`src/rtl/mram_ctrl_pkg.sv`:
```
// Shared definitions for the MRAM access controller: FSM encoding, default
// access timings and the ECC decoder error-code encodings.
package mram_ctrl_pkg;

    typedef enum logic [2:0] {
        IDLE,
        SETUP,
        RD_ACC,
        WR_ACC,
        REC
    } state_e;

    localparam int T_RD_DEF  = 3;
    localparam int T_WR_DEF  = 4;
    localparam int T_REC_DEF = 1;

    // ERR_CODE is {db,sb}; any code with the db bit set counts as double-bit.
    localparam logic [1:0] ERR_NONE = 2'b00;
    localparam logic [1:0] ERR_SB   = 2'b01;
    localparam logic [1:0] ERR_DB   = 2'b10;

    function automatic logic is_sb(input logic [1:0] code);
        return code == ERR_SB;
    endfunction

    function automatic logic is_db(input logic [1:0] code);
        return code[1];
    endfunction

    function automatic logic [3:0] timer_load(input int cycles);
        return 4'(cycles - 1);
    endfunction

endpackage

```
`src/rtl/mram_acc_ctrl_if.sv`:
```
// Host-side request/response bundle of the MRAM access controller.
interface mram_acc_ctrl_if #(
    parameter int AW = 10
);
    logic          REQ;
    logic          WR;
    logic [AW-1:0] ADDR;
    logic [7:0]    WDATA;
    logic          CNT_CLR;
    logic          BUSY;
    logic          ACK;
    logic [7:0]    RDATA;
    logic [1:0]    RERR;
    logic [3:0]    RERR_ADD;
    logic [7:0]    SB_CNT;
    logic [7:0]    DB_CNT;

    modport master (
        output REQ, WR, ADDR, WDATA, CNT_CLR,
        input  BUSY, ACK, RDATA, RERR, RERR_ADD, SB_CNT, DB_CNT
    );

    modport slave (
        input  REQ, WR, ADDR, WDATA, CNT_CLR,
        output BUSY, ACK, RDATA, RERR, RERR_ADD, SB_CNT, DB_CNT
    );
endinterface

```
`src/rtl/mram_sat_cnt.sv`:
```
// 8-bit event counter that sticks at 255; clear wins over increment.
module mram_sat_cnt (
    input  logic       CLK,
    input  logic       RST,
    input  logic       clr,
    input  logic       inc,
    output logic [7:0] cnt
);
    logic [7:0] cnt_q;
    logic [7:0] cnt_d;

    always_comb begin
        cnt_d = cnt_q;
        if (clr) begin
            cnt_d = 8'd0;
        end else if (inc && (cnt_q != 8'hFF)) begin
            cnt_d = cnt_q + 8'd1;
        end
    end

    always_ff @(posedge CLK or posedge RST) begin
        if (RST) begin
            cnt_q <= 8'd0;
        end else begin
            cnt_q <= cnt_d;
        end
    end

    assign cnt = cnt_q;
endmodule

```
`src/rtl/mram_acc_ctrl.sv`:
```
// MRAM access sequencer: one setup cycle, a timed read or write pulse, then
// recovery; captures ECC decoder status on reads and counts corrected/uncorrectable errors.
module mram_acc_ctrl
    import mram_ctrl_pkg::*;
#(
    parameter int AW    = 10,
    parameter int T_RD  = T_RD_DEF,
    parameter int T_WR  = T_WR_DEF,
    parameter int T_REC = T_REC_DEF
) (
    input  logic            CLK,
    input  logic            RST,
    mram_acc_ctrl_if.slave  host,
    output logic [AW-1:0]   MA,
    output logic            CEN,
    output logic            WEN,
    output logic [7:0]      DI,
    input  logic [7:0]      DO,
    input  logic [1:0]      ERR_CODE,
    input  logic [3:0]      ERR_BIT_ADD
);
    if (T_RD < 1 || T_RD > 15 || T_WR < 1 || T_WR > 15 || T_REC < 1 || T_REC > 15) begin : g_bad_timing
        $error("mram_acc_ctrl: T_RD, T_WR and T_REC must lie in 1..15");
    end

    localparam logic [3:0] RD_LOAD  = timer_load(T_RD);
    localparam logic [3:0] WR_LOAD  = timer_load(T_WR);
    localparam logic [3:0] REC_LOAD = timer_load(T_REC);

    state_e        state_q, state_d;
    logic [3:0]    timer_q, timer_d;
    logic          wr_q, wr_d;
    logic [AW-1:0] ma_q, ma_d;
    logic [7:0]    di_q, di_d;
    logic          cen_q, cen_d;
    logic          wen_q, wen_d;
    logic          busy_q, busy_d;
    logic          ack_q, ack_d;
    logic [7:0]    rdata_q, rdata_d;
    logic [1:0]    rerr_q, rerr_d;
    logic [3:0]    radd_q, radd_d;
    logic          rd_cap;
    logic [7:0]    sb_cnt, db_cnt;

    always_comb begin
        state_d = state_q;
        timer_d = timer_q;
        wr_d    = wr_q;
        ma_d    = ma_q;
        di_d    = di_q;
        cen_d   = cen_q;
        wen_d   = wen_q;
        busy_d  = busy_q;
        ack_d   = 1'b0;
        rdata_d = rdata_q;
        rerr_d  = rerr_q;
        radd_d  = radd_q;
        rd_cap  = 1'b0;

        case (state_q)
            IDLE: begin
                if (!busy_q && host.REQ) begin
                    ma_d    = host.ADDR;
                    wr_d    = host.WR;
                    di_d    = host.WDATA;
                    busy_d  = 1'b1;
                    state_d = SETUP;
                end
            end
            SETUP: begin
                // CEN/WEN are registered, so they fall on the edge entering the access.
                cen_d   = 1'b0;
                wen_d   = ~wr_q;
                timer_d = wr_q ? WR_LOAD : RD_LOAD;
                state_d = wr_q ? WR_ACC : RD_ACC;
            end
            RD_ACC: begin
                if (timer_q == 4'd0) begin
                    rd_cap  = 1'b1;
                    rdata_d = DO;
                    rerr_d  = ERR_CODE;
                    radd_d  = ERR_BIT_ADD;
                    cen_d   = 1'b1;
                    ack_d   = 1'b1;
                    timer_d = REC_LOAD;
                    state_d = REC;
                end else begin
                    timer_d = timer_q - 4'd1;
                end
            end
            WR_ACC: begin
                if (timer_q == 4'd0) begin
                    cen_d   = 1'b1;
                    wen_d   = 1'b1;
                    ack_d   = 1'b1;
                    timer_d = REC_LOAD;
                    state_d = REC;
                end else begin
                    timer_d = timer_q - 4'd1;
                end
            end
            REC: begin
                if (timer_q == 4'd0) begin
                    busy_d  = 1'b0;
                    state_d = IDLE;
                end else begin
                    timer_d = timer_q - 4'd1;
                end
            end
            default: begin
                cen_d   = 1'b1;
                wen_d   = 1'b1;
                busy_d  = 1'b0;
                state_d = IDLE;
            end
        endcase
    end

    always_ff @(posedge CLK or posedge RST) begin
        if (RST) begin
            state_q <= IDLE;
            timer_q <= 4'd0;
            wr_q    <= 1'b0;
            ma_q    <= '0;
            di_q    <= 8'd0;
            cen_q   <= 1'b1;
            wen_q   <= 1'b1;
            busy_q  <= 1'b0;
            ack_q   <= 1'b0;
            rdata_q <= 8'd0;
            rerr_q  <= 2'd0;
            radd_q  <= 4'd0;
        end else begin
            state_q <= state_d;
            timer_q <= timer_d;
            wr_q    <= wr_d;
            ma_q    <= ma_d;
            di_q    <= di_d;
            cen_q   <= cen_d;
            wen_q   <= wen_d;
            busy_q  <= busy_d;
            ack_q   <= ack_d;
            rdata_q <= rdata_d;
            rerr_q  <= rerr_d;
            radd_q  <= radd_d;
        end
    end

    mram_sat_cnt u_sb_cnt (
        .CLK (CLK),
        .RST (RST),
        .clr (host.CNT_CLR),
        .inc (rd_cap && is_sb(ERR_CODE)),
        .cnt (sb_cnt)
    );

    mram_sat_cnt u_db_cnt (
        .CLK (CLK),
        .RST (RST),
        .clr (host.CNT_CLR),
        .inc (rd_cap && is_db(ERR_CODE)),
        .cnt (db_cnt)
    );

    assign MA            = ma_q;
    assign CEN           = cen_q;
    assign WEN           = wen_q;
    assign DI            = di_q;
    assign host.BUSY     = busy_q;
    assign host.ACK      = ack_q;
    assign host.RDATA    = rdata_q;
    assign host.RERR     = rerr_q;
    assign host.RERR_ADD = radd_q;
    assign host.SB_CNT   = sb_cnt;
    assign host.DB_CNT   = db_cnt;
endmodule

```
`src/flat_wrapper.sv`:
```
// flat-port wrapper written by rule: the top's interface ports become plain ports
module mram_acc_ctrl_flat import mram_ctrl_pkg::*;
#(
    parameter int AW    = 10,
    parameter int T_RD  = T_RD_DEF,
    parameter int T_WR  = T_WR_DEF,
    parameter int T_REC = T_REC_DEF
)
  (CLK, RST, MA, CEN, WEN, DI, DO, ERR_CODE, ERR_BIT_ADD, host_REQ, host_WR, host_ADDR, host_WDATA, host_CNT_CLR, host_BUSY, host_ACK, host_RDATA, host_RERR, host_RERR_ADD, host_SB_CNT, host_DB_CNT);
  mram_acc_ctrl_if #(.AW(AW)) host_i ();
  input  logic CLK;
  input  logic RST;
  output logic [AW-1:0] MA;
  output logic CEN;
  output logic WEN;
  output logic [7:0] DI;
  input  logic [7:0] DO;
  input  logic [1:0] ERR_CODE;
  input  logic [3:0] ERR_BIT_ADD;
  input wire logic [$bits(host_i.REQ)-1:0] host_REQ;
  input wire logic [$bits(host_i.WR)-1:0] host_WR;
  input wire logic [$bits(host_i.ADDR)-1:0] host_ADDR;
  input wire logic [$bits(host_i.WDATA)-1:0] host_WDATA;
  input wire logic [$bits(host_i.CNT_CLR)-1:0] host_CNT_CLR;
  output wire logic [$bits(host_i.BUSY)-1:0] host_BUSY;
  output wire logic [$bits(host_i.ACK)-1:0] host_ACK;
  output wire logic [$bits(host_i.RDATA)-1:0] host_RDATA;
  output wire logic [$bits(host_i.RERR)-1:0] host_RERR;
  output wire logic [$bits(host_i.RERR_ADD)-1:0] host_RERR_ADD;
  output wire logic [$bits(host_i.SB_CNT)-1:0] host_SB_CNT;
  output wire logic [$bits(host_i.DB_CNT)-1:0] host_DB_CNT;
  assign host_i.REQ = host_REQ;
  assign host_i.WR = host_WR;
  assign host_i.ADDR = host_ADDR;
  assign host_i.WDATA = host_WDATA;
  assign host_i.CNT_CLR = host_CNT_CLR;
  assign host_BUSY = host_i.BUSY;
  assign host_ACK = host_i.ACK;
  assign host_RDATA = host_i.RDATA;
  assign host_RERR = host_i.RERR;
  assign host_RERR_ADD = host_i.RERR_ADD;
  assign host_SB_CNT = host_i.SB_CNT;
  assign host_DB_CNT = host_i.DB_CNT;
  mram_acc_ctrl #(.AW(AW), .T_RD(T_RD), .T_WR(T_WR), .T_REC(T_REC)) u_core (.CLK(CLK), .RST(RST), .host(host_i), .MA(MA), .CEN(CEN), .WEN(WEN), .DI(DI), .DO(DO), .ERR_CODE(ERR_CODE), .ERR_BIT_ADD(ERR_BIT_ADD));
endmodule
```
`config.mk`:
```
export PLATFORM = asap7
export DESIGN_NAME = mram_acc_ctrl_flat
export DESIGN_NICKNAME = d
export VERILOG_FILES = /design/src/rtl/mram_ctrl_pkg.sv /design/src/rtl/mram_acc_ctrl_if.sv /design/src/rtl/mram_sat_cnt.sv /design/src/rtl/mram_acc_ctrl.sv /design/src/flat_wrapper.sv
export SDC_FILE = /design/constraint.sdc
export NUM_CORES = 1
export LEC_CHECK = 0
export BUFFER_PORTS_ARGS = -buffer_cell BUFx2_ASAP7_75t_R
export CORE_ASPECT_RATIO = 2
export CORE_MARGIN = 1
export CORE_UTILIZATION = 59
export CORNER = BC
export CTS_CLUSTER_DIAMETER = 25
export DETAILED_ROUTE_END_ITERATION = 12
export GPL_ROUTABILITY_DRIVEN = 0
export PLACE_DENSITY = 0.93
export SETUP_SLACK_MARGIN = 50.0
export SYNTH_ARGS = -nofsm -noshare
export SYNTH_HDL_FRONTEND = slang
export SYNTH_SLANG_ARGS = --single-unit
```
`constraint.sdc`:
```
# times in ps, capacitances in fF
create_clock -name CLK -period 491 [get_ports CLK]
set_input_delay 24.55 -clock CLK [delete_from_list [all_inputs] [get_ports CLK]]
set_output_delay 24.55 -clock CLK [all_outputs]
set_load 0.5 [all_outputs]
```
==> results.json, run 1 <==
{
  "worstSetupEndpoint": "u_core.MA[5]",
  "cts_tree": "built",
  "slew-limit-headroom": 0.388,
  "final_common_cell": "BUFx2",
  "worstPathRequired_ps": 522,
  "dp_cells": 557,
  "first_global_vias": 3744,
  "insertion_delay_ps": 45,
  "die_y_um": 14.7,
  "yosys_register_bits": 60,
  "synth_area_um2": 48.0,
  "layout_common_cells": "125 x BUFx2, 62 x INVx1, 60 x DFFASRHQNx1, 60 x TIEHIx1, 41 x OA21x2",
  "cap_violations": 0,
  "cts-buffers-inserted": 9,
  "grt_start_max_net_pins": 61,
  "drc": 0,
  "cts_resized": 0,
  "h-tree-depth": 3,
  "grt_pass1_wl_um": 1690,
  "critPathArrivalTime_ps": 311,
  "worst-setup-path-type": "flop to flop",
  "end_kind": "flop",
  "drt.antenna.violating_nets": 0,
  "cp-startpoint": "u_core.state_q[1]",
  "drtIter0Drc": 90,
  "slowest_stage": "NAND2x1",
  "cts_max_path_buffers": 2,
  "rr_startpoint": "u_core.state_q[1]",
  "port_buffers": 88,
  "skew_ps": 2.43,
  "start_util": 0.611,
  "cts.sinks": 60,
  "syn_to_final_growth_pct": 29.9,
  "drive_above_1_share": 0.404,
  "start_kind": "flop",
  "hpwl_um": 773,
  "powerDensity_nw_per_um2": 4460,
  "clock.fmax_mhz": 3570,
  "wl_per_cell_um": 1.71,
  "hold_viol": 0,
  "min_path_type": "input pin to flop",
  "track_usage": 0.109,
  "die_area_um2": 124,
  "synth.distinct_cells": 34,
  "run_status": "finished clean",
  "nets": 547,
  "dr.pass1.iters": 3,
  "ir_drop_uv": 1350,
  "core_region_area_um2": 78.5,
  "die_w_um": 8.37,
  "cts_root_buf": "BUFx4",
  "reg2reg_depth": 4,
  "cp_slowest_stage_delay_ps": 74,
  "worstPathMaxFanout": 21,
  "worstReg2RegEnd": "u_core.MA[5]",
  "grt_setup_unrepaired": "false",
  "stdcell_count": 607,
  "drt_wl_total_um": 1040,
  "yosysSeqAreaShare": 0.474,
  "fin_crit_sh": 0.570,
  "async_reset_ff_frac": 1.00,
  "finalSetupViolCount": 0,
  "grt_remaining_overflow": 0,
  "yosys_warnings": 1,
  "synth.avg_cell_area_um2": 0.142,
  "period_needed_ps": 280,
  "synthCells": 338,
  "drv_slew": 0,
  "final.setup.tns_ps": 0,
  "ios": 89,
  "vias_per_cell": 6.26,
  "post-route-util": 0.794,
  "tightest_slew_ps": 196,
  "synthFlopType": "DFFASRHQNx1",
  "rows": 46,
  "clk_pin_slew_ps": 14,
  "diodes": 0,
  "ff2ff_setup_slack_ps": 211,
  "cp_cell_sequence": "AND2x2 > AND3x1 > NAND2x1 > OA21x2",
  "power_leakage_nw": 31.5,
  "hold_ws_ps": 4.02,
  "route.vias.total": 3801
}
area by class of cell:
type                       instances  area [µm²]
multi-input combinational        192        20.5
tie                               60        2.62
sequential                        60        22.7
clock buffer                      16        1.90
timing repair buffer             123        8.98
inverter                          64        2.84
tap                               92        2.68
fill                             352        16.2
power breakdown:
part | internal (mW) | switching [mW]
combinational | 0.00975 | 0.0137
clock | 0.0920 | 0.0629
sequential | 0.0997 | 0.0000000000000000527
total | 0.201 | 0.0767
cells in the mapped netlist (all sizes together), types with 7 or more instances:
library cell	number	share of area
INV	64	0.059
DFFASRHQN	60	0.47
OA21	41	0.087
AO21	29	0.053
NAND2	23	0.042
BUF	21	0.037
AND3	14	0.026
OR4	9	0.019
OR3	8	0.015
OR5	8	0.019
AND4	7	0.015
OAI21	7	0.017
cell families (layout without fill, tap and decap cells):
kind of cell / count (synthesis) / after routing / share of synthesized area
flops: 60 / 60 / 0.474
simple gates: 90 / 90 / 0.185
other cells: 1 / 60 / 0.000912
fa+ha+maj: 1 / 1 / 0.00274
compound gates: 101 / 101 / 0.241
buf+inv: 85 / 203 / 0.0964
metrics by stage:
step | total power [mW] | cell area (µm²) | setup WS [ps]
after floorplan | 0.112 | 50.5 | 306
after detailed placement | 0.119 | 57.9 | 220
after CTS | 0.277 | 62.3 | 217
final | 0.278 | 62.3 | 211
after global placement | 0.119 | 57.9 | 224
after global routing | 0.286 | 62.3 | 207
what timing repair did:
action / CTS / global route
hold buffers: 34 / 0
hold endpoints to repair: 35 / 0
setup buffers: 0 / 0
routing by layer:
layer / routed length (µm) / vias up / GRT usage
M5: 49 / 0 / 0.0435
M4: 105 / 64 / 0.0413
M7: 0 / - / 0
M2: 277 / 2027 / 0.184
M6: 0 / 0 / 0
M1: - / 1430 / -
M3: 602 / 280 / 0.259
critical path: cells and delay by family (launching register included):
kind | cells | cell delay (ps)
compound gates | 1 | 30
flops | 1 | 74
simple gates | 3 | 155
worst min path at each step:
stage             startpoint            to  slack, ps  depth (start not counted)
2_1_floorplan  host_WDATA[0]  u_core.DI[0]         29                          1
3_3_place_gp      u_core.WEN    u_core.WEN         40                          1
3_5_place_dp      u_core.WEN    u_core.WEN         40                          1
4_1_cts        host_WDATA[6]  u_core.DI[6]          3                          3
5_1_grt        host_WDATA[4]  u_core.DI[4]          2                          3
6_report        host_ADDR[6]  u_core.MA[6]          4                          3
sequential cells by signal (all words and copies together), names as in the netlist:
| name | flops |
|---|---|
| u_core.CEN | 1 |
| u_core.timer_q | 4 |
| u_core.WEN | 1 |
| u_core.state_q | 3 |
| u_core.host.BUSY | 1 |
| u_core.DI | 8 |
| u_core.wr_q | 1 |
| u_core.u_db_cnt.cnt | 8 |
| u_core.u_sb_cnt.cnt | 8 |
| u_core.host.RERR | 2 |
| u_core.host.ACK | 1 |
| u_core.host.RERR_ADD | 4 |
| u_core.MA | 10 |
| u_core.host.RDATA | 8 |
(Power assumes the default switching activity.)
==> inputs of run 2 (changes only) <==
- ABC_AREA: unset -> 1
- CORE_UTILIZATION: 59 -> 49
- PLACE_DENSITY: 0.93 -> 0.84
- clock period: 491 -> 230 ps (I/O delays scaled with it)
==> run 2 against run 1 <==
Synthesized cell count rose by 1.2%. Global-route usage down 1.5 points. Non-clock buffer count is 58 higher. Sequential share of layout area shrank 3.1 points.
==> results.json, run 2 <==
{
  "end_kind": "flop",
  "clkPwrFrac": 0.159,
  "critPathArrivalTime_ps": 218,
  "core_region_area_um2": 95.2,
  "drt_wl_total_um": 1090,
  "h-tree-depth": 3,
  "insertion_delay_ps": 46,
  "rr_startpoint": "u_core.u_sb_cnt.cnt[0]",
  "drtIter0Drc": 81,
  "p_seq_frac": 0.321,
  "slew-limit-headroom": 0.589,
  "powerDensity_nw_per_um2": 27500,
  "p_sw_mw": 0.708,
  "drt.antenna.violating_nets": 0,
  "p_int_mw": 1.17,
  "rows": 51,
  "power_mw": 1.87,
  "drc": 0,
  "first_global_vias": 3778,
  "yosysTopAreaCell": "DFFASRHQNx1",
  "hold_depth": 4,
  "nets": 621,
  "worstPathMaxFanout": 5,
  "drive_above_1_share": 0.410,
  "cts-buffers-inserted": 9,
  "switching_share": 0.378,
  "track_usage": 0.0942,
  "grt_start_max_net_pins": 40,
  "cts_tree": "built",
  "netlist_top_cells_area": "DFFASRHQNx1 48%, AO21x1 7.6%, NAND2x1 7.2%",
  "clk_pin_slew_ps": 16,
  "skew_ps": 3.16,
  "hold_ws_ps": 1.12,
  "fillers": 442,
  "grt_setup_unrepaired": "true",
  "ir_drop_uv": 6800,
  "die_area_um2": 142,
  "vias_per_cell": 5.56,
  "grt_remaining_overflow": 0,
  "yosys_register_bits": 60,
  "post-route-util": 0.716,
  "dr.pass1.iters": 4,
  "die_w_um": 8.95,
  "cts.sinks": 60,
  "drv_slew": 0,
  "die_y_um": 15.9,
  "start_util": 0.497,
  "hold_end": "u_core.MA[1]",
  "worstHoldStart": "host_ADDR[1]",
  "design_area_um2": 68.1,
  "power_leakage_nw": 34.1,
  "fin_crit_sh": 0.797,
  "hold_viol": 0,
  "min_path_type": "input pin to flop",
  "combPwrFrac": 0.520,
  "synthCells": 342,
  "final_common_cell": "BUFx2",
  "grt_pass1_wl_um": 1710,
  "clock.fmax_mhz": 5450,
  "cts_root_buf": "BUFx4",
  "synthFlopType": "DFFASRHQNx1",
  "diodes": 0,
  "period_needed_ps": 183,
  "yosysTopAreaCellShare": 0.481,
  "synth.distinct_cells": 22,
  "yosys_warnings": 1,
  "placed_cell_area_um2": 59.2,
  "worstPathRequired_ps": 264,
  "final.setup.tns_ps": 0,
  "netlist_top_cells_count": "68 x INVx1, 60 x DFFASRHQNx1, 41 x AO21x1",
  "hpwl_um": 750,
  "yosysSeqAreaShare": 0.481,
  "synth.avg_cell_area_um2": 0.138,
  "wl_per_cell_um": 1.58,
  "finalSetupViolCount": 0,
  "async_reset_ff_frac": 1.00,
  "synth_most_common_cell": "INVx1",
  "run_status": "finished clean",
  "port_buffers": 88,
  "cap_violations": 0,
  "synth_area_um2": 47.3,
  "worst-setup-path-type": "flop to flop",
  "syn_to_final_growth_pct": 44.0,
  "cts_max_path_buffers": 2,
  "route.vias.total": 3838,
  "ff2ff_setup_slack_ps": 47,
  "reg2reg_depth": 7,
  "tightest_slew_ps": 132,
  "start_kind": "flop",
  "ios": 89,
  "layout_common_cells": "153 x BUFx2, 64 x INVx1, 60 x DFFASRHQNx1, 60 x TIEHIx1, 41 x AO21x1",
  "largest_reg_flops": 10,
  "worstReg2RegEnd": "u_core.u_sb_cnt.cnt[0]"
}
run 2: changes by cell type after synthesis, sizes merged, moves of 9 or more:
cell	before	now
AND3	14	32
AO21	29	41
BUF	21	9
NAND2	23	44
NAND3	1	11
NOR2	6	28
OA21	41	5
OR4	9	0
XOR2	0	11
run 2: kinds of logic (layout without fill, tap and decap cells):
kind of cell | count (synthesis) | count (layout) | share of synthesized area
compound gates | 64 | 64 | 0.132
xor+xnor | 11 | 11 | 0.0373
buf+inv | 79 | 266 | 0.0792
flops | 60 | 60 | 0.481
other cells | 1 | 60 | 0.000924
simple gates | 127 | 127 | 0.270
run 2: how the worst max path moves through the flow:
stage	start	end	slack, ps	cells past startpoint
after floorplan	u_core.timer_q[0]	u_core.u_sb_cnt.cnt[0]	33	7
after global placement	u_core.timer_q[0]	u_core.u_sb_cnt.cnt[0]	34	7
after detailed placement	u_core.u_sb_cnt.cnt[0]	u_core.u_sb_cnt.cnt[0]	28	7
after CTS	u_core.u_sb_cnt.cnt[3]	u_core.u_sb_cnt.cnt[0]	47	7
after global routing	u_core.u_sb_cnt.cnt[0]	u_core.u_sb_cnt.cnt[0]	42	7
final	u_core.u_sb_cnt.cnt[0]	u_core.u_sb_cnt.cnt[0]	47	7
run 2: through the flow:
step | setup slack (ps) | std cells
2_1_floorplan | 33.2 | 401
3_3_place_gp | 34.4 | 587
3_5_place_dp | 28.0 | 587
4_1_cts | 46.7 | 674
5_1_grt | 41.7 | 690
6_report | 46.6 | 690
run 2: repair_timing:
action | in CTS | in global routing
gates resized for setup | 7 | 6
setup endpoints to repair | 42 | 30
hold endpoints to repair | 73 | 4
pin swaps | 11 | 20
gates cloned | 0 | 1
setup buffers | 14 | 11
hold buffers | 58 | 4
run 2: cell type report:
| type | instances | area (µm²) | share of cell area |
|---|---|---|---|
| multi-input combinational | 202 | 21.1 | 0.309 |
| tie | 60 | 2.62 | 0.0385 |
| clock buffer | 14 | 1.59 | 0.0233 |
| clock inverter | 1 | 0.0729 | 0.00107 |
| tap | 102 | 2.97 | 0.0437 |
| timing repair buffer | 181 | 13.9 | 0.204 |
| sequential | 60 | 22.7 | 0.334 |
| inverter | 70 | 3.15 | 0.0462 |
run 2: power by group through the flow:
stage                     combinational (mW)  clock (mW)  sequential, mW
after floorplan                        0.632           0           0.611
after global placement                 0.822           0           0.615
after detailed placement               0.836           0           0.618
after CTS                              0.914       0.299           0.602
after global routing                    1.02       0.310           0.607
final                                  0.973       0.299           0.601
run 2: per-layer routing:
layer	wire length, µm	up-vias	global-route usage
M5	51	0	0.0333
M1	-	1485	-
M3	614	241	0.219
M4	96	53	0.0308
M2	325	2059	0.171
M6	0	0	0
M7	0	-	0
run 2: worst max-delay path: stages, from the launching register on:
cell and delay, ps:
DFFASRHQNx1 47, NOR2x1 21, NAND2x1 20, NOR2x1 21, NAND2x2 21, NAND2x2 14, AND2x4 19, NOR2x2 6
==> inputs of run 3 (changes only) <==
- CORE_UTILIZATION: 49 -> 55
- PLACE_DENSITY: 0.84 -> 0.88
- clock period: 230 -> 190 ps (I/O delays scaled with it)
==> run 3 against run 2 <==
Final cell count is 3.9% higher. Critical endpoint is now u_core.u_db_cnt.cnt[1]. Register-to-register slack worse by 35 ps. First-iteration DRC count shrank 16%.
==> results.json, run 3 (synthesized netlist as in run 2, its figures left out) <==
{
  "run_status": "finished clean",
  "worstPathRequired_ps": 221,
  "finalSetupViolCount": 0,
  "drt.antenna.violating_nets": 0,
  "fin_crit_sh": 0.937,
  "track_usage": 0.117,
  "cts.sinks": 60,
  "ir_drop_uv": 9810,
  "hold_viol": 0,
  "nets": 654,
  "skew_ps": 2.81,
  "cts_max_path_buffers": 2,
  "core_region_area_um2": 84.0,
  "dp_cells": 595,
  "die_area_um2": 129,
  "first_global_vias": 3994,
  "syn_to_final_growth_pct": 51.7,
  "clk_pin_slew_ps": 15,
  "diodes": 0,
  "drt_wl_total_um": 1300,
  "wl_per_cell_um": 1.81,
  "cts-buffers-inserted": 9,
  "grt_start_max_net_pins": 27,
  "worstPathMaxFanout": 5,
  "rows": 48,
  "slew-limit-headroom": 0.783,
  "h-tree-depth": 3,
  "power_mw": 2.47,
  "largest_reg_flops": 10,
  "critPathArrivalTime_ps": 209,
  "ios": 89,
  "grt_pass1_wl_um": 1920,
  "min_path_type": "input pin to flop",
  "die_y_um": 15.1,
  "clock.fmax_mhz": 5620,
  "start_util": 0.564,
  "worst-setup-path-type": "flop to flop",
  "route.vias.total": 4236,
  "dpl_worst_slack_ps": 4.26,
  "stdcell_count": 717,
  "vias_per_cell": 5.91,
  "insertion_delay_ps": 45,
  "dr.pass1.iters": 4,
  "grt_remaining_overflow": 0,
  "power_leakage_nw": 39.2,
  "port_buffers": 88,
  "drive_above_1_share": 0.475,
  "setup_slack_ps": 12.0,
  "end_kind": "flop",
  "die_w_um": 8.56,
  "start_kind": "flop",
  "cts_tree": "built",
  "period_needed_ps": 178,
  "grt_setup_unrepaired": "true",
  "drc": 0,
  "powerDensity_nw_per_um2": 34400,
  "layout_common_cells": "154 x BUFx2, 60 x DFFASRHQNx1, 60 x TIEHIx1, 51 x INVx1, 49 x BUFx3",
  "final_common_cell": "BUFx2",
  "tightest_slew_ps": 69.4,
  "drv_slew": 0,
  "cts_root_buf": "BUFx4",
  "hpwl_um": 707,
  "final.setup.tns_ps": 0,
  "cap_violations": 0,
  "drtIter0Drc": 68
}
## run 3: worst paths after layout
kind	end	cells past startpoint	start	slack, ps
worst max-delay path	u_core.u_db_cnt.cnt[1]	8	u_core.state_q[1]	12
worst min-delay path	u_core.host.RERR[1]	4	ERR_CODE[1]	3
worst max register to register	u_core.u_db_cnt.cnt[1]	8	u_core.state_q[1]	12
worst min register to register	u_core.WEN	1	u_core.WEN	41
max in group asynchronous	u_core.CEN	5	RST	147
min in group asynchronous	u_core.wr_q	5	RST	6
## run 3: metrics by stage
step | hold slack, ps | instance area, µm² | utilization
finish | 2.83 | 71.8 | 0.855
global route | 2.64 | 71.8 | 0.855
CTS | 0.520 | 70.3 | 0.838
detailed placement | 19.4 | 60.5 | 0.720
global placement | 19.5 | 60.5 | 0.720
floorplan | 20.1 | 50.2 | -
## run 3: metal layers
metal | vias to the layer above | track usage | share of wire | wire length [µm]
M1 | 1551 | - | - | -
M2 | 2228 | 0.230 | 0.30 | 387
M3 | 395 | 0.258 | 0.55 | 708
M4 | 62 | 0.0389 | 0.11 | 147
M5 | 0 | 0.0411 | 0.043 | 56
M6 | 0 | 0 | 0 | 0
M7 | - | 0 | 0 | 0
## run 3: repair_timing
action | 4_1_cts | 5_1_grt
endpoints found under the hold margin | 46 | 0
pin swaps | 27 | 16
hold buffers | 68 | 0
setup buffers | 25 | 9
endpoints found under the setup margin | 66 | 72
cloned | 4 | 1
resized for setup | 27 | 22
## run 3: cell type report
cell class	count	area, µm²
tap	96	2.80
clock inverter	1	0.0729
sequential	60	22.7
multi-input combinational	202	21.4
fill	299	12.2
clock buffer	14	1.55
timing repair inverter	2	0.175
tie	60	2.62
inverter	70	3.40
timing repair buffer	212	17.0
## run 3: power breakdown
group          total, mW  switching (mW)  internal [mW]
combinational       1.38           0.708          0.676
clock              0.358           0.164          0.194
sequential         0.729          0.0770          0.652
## run 3: worst max-delay path, cell delays in order (launching register included)
cell	delay (ps)
DFFASRHQNx1	51
INVx2	10
NAND2x2	12
NOR2x2	13
NAND2x2	17
NOR2x2	16
AOI21x1	21
NAND2x1	11
NAND2x1	9
